### config.mk
export PLATFORM = ihp-sg13g2
export DESIGN_NAME = dmem_port_ctrl
export DESIGN_NICKNAME = d
export VERILOG_FILES = /design/src/rtl/dmem_port_ctrl.sv
export SDC_FILE = /design/constraint.sdc
export NUM_CORES = 1
export LEC_CHECK = 0
export ABC_AREA = 1
export BUFFER_PORTS_ARGS = -buffer_cell sg13g2_buf_2
export CAP_MARGIN = 20
export CORE_ASPECT_RATIO = 0.6
export CORE_MARGIN = 22
export CORE_UTILIZATION = 25
export CTS_CLUSTER_SIZE = 4
export DETAILED_ROUTE_END_ITERATION = 10
export MAX_ROUTING_LAYER = Metal4
export PLACE_DENSITY = 0.58
export SKIP_LAST_GASP = 1
export SLEW_MARGIN = 20
export SYNTH_ARGS = -nofsm -noshare
export SYNTH_HDL_FRONTEND = slang
export SYNTH_SLANG_ARGS = --single-unit
### constraint.sdc
create_clock -name clk -period 3.7 [get_ports clk]
set_input_delay 0.37 -clock clk [delete_from_list [all_inputs] [get_ports clk]]
set_output_delay 0.37 -clock clk [all_outputs]
set_load 0.03 [all_outputs]
### src/rtl/dmem_port_ctrl.sv
// dmem_port_ctrl: single-port data memory owner; drains store buffer, serves loads (forward or read), starvation-bounded stores.
// Optional perf counters enabled by DMEM_PERF_CNT_EN.
module dmem_port_ctrl #(
    parameter int TAG_W      = 4,
    parameter int MEM_LAT    = 1,
    parameter int STARVE_LIM = 8
) (
    input  logic             clk,
    input  logic             rst,
    input  logic             ld_req,
    input  logic [9:0]       ld_addr,
    input  logic [TAG_W-1:0] ld_tag,
    output logic             ld_ready,
    input  logic             fwd_hit,
    input  logic [31:0]      fwd_data,
    input  logic             sb_valid,
    input  logic [9:0]       sb_addr,
    input  logic [31:0]      sb_data,
    output logic             sb_inc,
    output logic             mem_en,
    output logic             mem_we,
    output logic [9:0]       mem_addr,
    output logic [31:0]      mem_wdata,
    input  logic [31:0]      mem_rdata,
    output logic             cdb_valid,
    output logic [TAG_W-1:0] cdb_tag,
    output logic [31:0]      cdb_data
`ifdef DMEM_PERF_CNT_EN
    ,
    output logic [15:0]      perf_ld_fwd,
    output logic [15:0]      perf_ld_mem,
    output logic [15:0]      perf_starve
`endif
);
    typedef enum logic [1:0] {IDLE, LD_CHK, LD_WAIT} state_e;
    state_e           state_q;
    logic [3:0]       starve_q, starve_d;
    logic [2:0]       lat_q;
    logic [9:0]       addr_q;
    logic [TAG_W-1:0] tag_q;
    logic             cdb_valid_q;
    logic [TAG_W-1:0] cdb_tag_q;
    logic [31:0]      cdb_data_q;
    logic             forced, ld_acc, st_issue, rd_issue;

    always_comb begin
        forced    = (state_q == IDLE) && (starve_q == 4'(STARVE_LIM));
        ld_ready  = (state_q == IDLE) && !forced;
        ld_acc    = ld_ready && ld_req;
        st_issue  = (state_q == IDLE) && sb_valid && !ld_acc;
        rd_issue  = (state_q == LD_CHK) && !fwd_hit;
        mem_en    = st_issue || rd_issue;
        mem_we    = st_issue;
        mem_addr  = rd_issue ? addr_q : sb_addr;
        mem_wdata = sb_data;
        sb_inc    = st_issue;
        starve_d  = (st_issue || !sb_valid) ? 4'd0 :
                    (starve_q == 4'(STARVE_LIM)) ? starve_q : starve_q + 4'd1;
    end

    assign cdb_valid = cdb_valid_q;
    assign cdb_tag   = cdb_tag_q;
    assign cdb_data  = cdb_data_q;

    // lat_q hits 1 in the cycle mem_rdata is valid; capture there so cdb pulses as it reaches 0
    always_ff @(posedge clk or posedge rst) begin
        if (rst) begin
            state_q     <= IDLE;
            starve_q    <= 4'd0;
            lat_q       <= 3'd0;
            addr_q      <= 10'd0;
            tag_q       <= '0;
            cdb_valid_q <= 1'b0;
            cdb_tag_q   <= '0;
            cdb_data_q  <= 32'd0;
        end else begin
            starve_q    <= starve_d;
            cdb_valid_q <= 1'b0;
            case (state_q)
                IDLE: if (ld_acc) begin
                    addr_q  <= ld_addr;
                    tag_q   <= ld_tag;
                    state_q <= LD_CHK;
                end
                LD_CHK: begin
                    state_q <= fwd_hit ? IDLE : LD_WAIT;
                    lat_q   <= 3'(MEM_LAT);
                    if (fwd_hit) begin
                        cdb_valid_q <= 1'b1;
                        cdb_tag_q   <= tag_q;
                        cdb_data_q  <= fwd_data;
                    end
                end
                LD_WAIT: begin
                    lat_q <= lat_q - 3'd1;
                    if (lat_q == 3'd1) begin
                        cdb_valid_q <= 1'b1;
                        cdb_tag_q   <= tag_q;
                        cdb_data_q  <= mem_rdata;
                        state_q     <= IDLE;
                    end
                end
                default: state_q <= IDLE;
            endcase
        end
    end

`ifdef DMEM_PERF_CNT_EN
    logic [15:0] perf_ld_fwd_q, perf_ld_mem_q, perf_starve_q;
    always_ff @(posedge clk or posedge rst) begin
        if (rst) begin
            perf_ld_fwd_q <= 16'd0;
            perf_ld_mem_q <= 16'd0;
            perf_starve_q <= 16'd0;
        end else begin
            perf_ld_fwd_q <= perf_ld_fwd_q + {15'd0, (state_q == LD_CHK) && fwd_hit && (perf_ld_fwd_q != 16'hFFFF)};
            perf_ld_mem_q <= perf_ld_mem_q + {15'd0, rd_issue && (perf_ld_mem_q != 16'hFFFF)};
            perf_starve_q <= perf_starve_q + {15'd0, forced && st_issue && (perf_starve_q != 16'hFFFF)};
        end
    end
    assign perf_ld_fwd = perf_ld_fwd_q;
    assign perf_ld_mem = perf_ld_mem_q;
    assign perf_starve = perf_starve_q;
`else
`endif
endmodule

=== Word-level counts from Yosys, hierarchy flattened ===
Cells that the tools add are included.

* Register bits: 60
* Bits of input ports: 125
* Output and inout port bits: 83
* Logic and storage cells: 52

* Add/sub/neg operators: 2
* Equality and inequality tests: 8
* Multiplexer cells: 17
* Reduce and logical (&&, ||, !) cells: 17

{| class="wikitable"
|+ Operator list
! cell !! number
|-
| $mux W32 || 2
|-
| $pmux W32 S2 || 1
|-
| $mux W4 || 4
|-
| $mux W10 || 1
|-
| $ne A2 B2 Y1 const B || 4
|-
| $pmux W4 S2 || 1
|-
| $logic_and A1 B1 Y1 || 6
|-
| $mux W2 || 3
|-
| $pmux W2 S3 || 1
|-
| $pmux W3 S2 || 1
|-
| $add A4 B1 Y4 const B || 1
|-
| $eq A4 B4 Y1 const B || 1
|-
| $logic_not A1 Y1 || 4
|-
| $reduce_and A2 Y1 || 2
|-
| $eq A3 B1 Y1 const B || 1
|-
| $reduce_and A3 Y1 || 1
|-
| $sub A3 B1 Y3 const B || 1
|-
| $eq A2 B1 Y1 const B || 1
|-
| $eq A2 B2 Y1 const B || 1
|-
| $logic_not A2 Y1 || 1
|-
| $logic_or A1 B1 Y1 || 2
|-
| $mux W1 || 2
|-
| $pmux W1 S2 || 1
|-
| $reduce_bool A2 Y1 || 1
|}

=== Longest topological paths before layout ===
* Word-level depth: 9
* Gate-level depth with buffers: 9
* Gate-level depth less buffers: 7

=== Least setup slack after synthesis ===
No wires, ideal clock.

* Path kind: in2out
* From: input port fwd_hit
* To: output port mem_en
* Arrival time: 0.902 ns
* Slack: 2.428 ns
* Stages on the path: 4
* Path buffers: 2
* Path through: nand2b_2 -> buf_2 -> buf_2 -> nand2_1

* Word-level cells in the longest chain between the ends: 3

{| class="wikitable"
|+ RTL lines
! element !! RTL line !! source
|-
| start: declaration || 14 || <nowiki>input logic fwd_hit,</nowiki>
|-
| $logic_not A1 Y1 || 51 || <nowiki>rd_issue = (state_q == LD_CHK) && !fwd_hit;</nowiki>
|-
| $logic_and A1 B1 Y1 || 51 ||
|-
| $logic_or A1 B1 Y1 || 52 || <nowiki>mem_en = st_issue || rd_issue;</nowiki>
|-
| end: declaration || 20 || <nowiki>output logic mem_en,</nowiki>
|}

No other way between the ends.

=== Worst setup path in the final report ===
* From: register state_q[1]
* To: output port mem_addr[2]

* Word-level cells in the longest chain between the ends: 3

{| class="wikitable"
|+ RTL lines
! element !! RTL line !! source
|-
| start: declaration || 36 || <nowiki>state_e state_q;</nowiki>
|-
| start signal: assignment || 86 || <nowiki>state_q <= fwd_hit ? IDLE : LD_WAIT;</nowiki>
|-
| $eq A2 B1 Y1 || 51 ||
|-
| $logic_and A1 B1 Y1 || 51 ||
|-
| $mux W10 || 54 || <nowiki>mem_addr = rd_issue ? addr_q : sb_addr;</nowiki>
|-
| end: declaration || 22 || <nowiki>output logic [9:0] mem_addr,</nowiki>
|}

No other way between the ends.

==> reports/metrics.yaml <==
synthesis:
  synthCells: 423
  syn_avg_cell_area_um2: 15.1
  synth.most_common_cell: "nand2_1"
  yosys.area.top_type_share_pct: 46.2
  ys_ff_latch: 60
  seq_area_frac_synth_pct: 46.2
  synth_top_cells_by_area: "dfrbpq_1 (46%), nand2_2 (10%), nand2_1 (9.5%)"
  netlist_area_um2: 6370
  synth_top_cell_by_area: "dfrbpq_1"
  syn_nets: 548
  ys.flop_type: "dfrbpq_1"
  ys_types: 24
  yosysWarnings: 1
  yosys-top-cells-count: "nand2_1 (83), dfrbpq_1 (60), nand2_2 (60)"
power_and_ir_drop:
  finalPower_uw: 3410
  p_leak_uw: 1.10
  powerDensity_nw_per_um2: 425
  peakVddDrop_mv: 11.9
global_routing:
  track_usage_pct: 7.20
  grt_pass1_vias: 3403
  grt_overflow: 0
  grt_pass1_wl_mm: 23.9
  grt_max_degree: 17
  antenna_found_initial: 0
sta:
  slew_viol_final: 0
  drv_fanout: 1
  period_needed_ps: 1800
  worst_pin_slew_ps: 345
  hold_viol: 0
  fmax_mhz: 557
  setup_violations: 0
  slew_headroom_pct: 86.3
  post-route-period-util_pct: 48.5
  tns_ps: 0
  finClkSkew_ps: 3.29
  grt_setup_unrepaired: "false"
cts:
  cts_buffer_depth: 2
  cts_buffers: 17
  cts_setup_buffers: 0
  clkLatencyLatePin_ps: 290
  clkTransAtPathRegs_ps: 30
  clock-sinks: 60
  cts_max_level: 4
  cts_hold_repair.buffers: 0
  cts_tree: "built"
  cts_resized: 0
  root_buffer: "buf_8"
worst_setup_path:
  r2r_setup_slack_ps: 2070
  crit_top_cell: "buf_1"
  worst-path-buf-inv: 3
  crit_fanout: 8
  r2r_cells: 10
  cp_top_family: "buffers and inverters"
  crit_path_cell_trace: "nor2_2 -> nand2b_2 -> buf_1 -> buf_1 -> mux2_1 -> buf_2"
  critPathCaptureType: "primary output"
  critical_path_depth: 6
  crit_slowest_cell: "buf_1"
  cp_data_required_time_ps: 3330
  crit_start: "state_q[1]"
  critPathLaunchType: "flip-flop"
  crit-reg2reg-capture: "cdb_data[8]"
  slowest_delay_ps: 270
  cp-endpoint: "mem_addr[2]"
  crit_type: "flip-flop to primary output"
  r2r-start: "state_q[0]"
  worstPathArrival_ps: 1430
detailed_routing:
  drt-pass1-iter-count: 4
  ant_nets: 0
  drt_iter0_drc: 92
  vias_per_cell: 5.34
  route.vias.total: 3041
  drc: 0
  drt_wl_total_mm: 16.1
  wl_per_cell_um: 28.3
placement:
  place_hpwl_mm: 13.6
  globalplace.congestion: 0.713
  place_area_um2: 7250
  portBuffers: 143
hold_path:
  holdCritPathClass: "input pin to flip-flop"
floorplanning:
  tap_cells: 0
  die_area_um2: 41900
  rows: 32
  boundaryPins: 208
  start_util_pct: 25.6
  die_h_um: 168
  die_w_um: 250
  fp.coreArea_um2: 24900
final_layout:
  nets: 693
  fin_area_um2: 8020
  diodes: 0
  fin_util_pct: 32.2
  drive_above_1_share_pct: 40.0
  area_delta_synth_final_pct: 26.0
outcome:
  outcome: "complete, but fails checks"
  violations: "max-fanout violations"
job:
  cap_violations: 0
area by class of cell:
class                   instances  area, um2
clock buffers                  17        749
clock inverters                 4       21.8
fillers                      1688      16900
inverters                      44        249
multi-input cells             260       2460
flip-flops and latches         60       2940
repair buffers                185       1600
routing by layer:
| metal | vias up | track usage, % | wire length [um] |
|---|---|---|---|
| Metal5 | - | - | 0 |
| Metal2 | 1344 | 12.5 | 8720 |
| Metal1 | 1650 | - | - |
| Metal3 | 47 | 8.55 | 7270 |
| Metal4 | 0 | 0.125 | 136 |
through the flow:
stage	hold slack (ps)	instances	worst slack, ps
2_1_floorplan	264	423	2070
3_3_place_gp	276	549	2030
3_5_place_dp	280	549	2000
4_1_cts	243	570	1870
5_1_grt	250	570	1780
6_report	253	570	1900
flip-flops by register name, indices dropped and copies added, names as in the netlist:
signal	flops
addr_q	10
cdb_valid	1
cdb_data	32
lat_q	3
starve_q	4
tag_q	4
state_q	2
cdb_tag	4
cell families after synthesis:
logic type	count (synthesis)	synth area share, %
compound gates	36	5.22
xor+xnor	2	0.456
buf+inv	103	15.2
flops	60	46.2
mux	10	2.85
simple gates	212	30.2
how the worst min path moves through the flow:
stage | from | end | cells past startpoint
2_1_floorplan | addr_q[0] | addr_q[0] | 2
3_3_place_gp | tag_q[3] | tag_q[3] | 2
3_5_place_dp | addr_q[6] | addr_q[6] | 2
4_1_cts | ld_addr[1] | addr_q[1] | 3
5_1_grt | ld_tag[0] | tag_q[0] | 3
6_report | ld_addr[1] | addr_q[1] | 3
worst register-to-register path: cells and delay by family (launching register included):
family	cells	stage delay, ps
buffers and inverters	5	770
DFF	1	210
and+or+nand+nor	5	540
layout by cell type, fill, tap and decap left out, drive strengths merged:
master,count
a21oi,1
and2,1
buf,202
dfrbpq,60
inv,48
mux2,10
nand2,143
nand2b,3
nand3,41
nand3b,1
nand4,14
nor2,4
nor3,5
o21ai,35
xnor2,2
where the power goes:
group	total [uW]	internal, uW	switching, uW
Sequential	1390	1280	111
Combinational	1130	398	728
Clock	894	649	244
Total	3410	2330	1080
(Power assumes the default switching activity.)
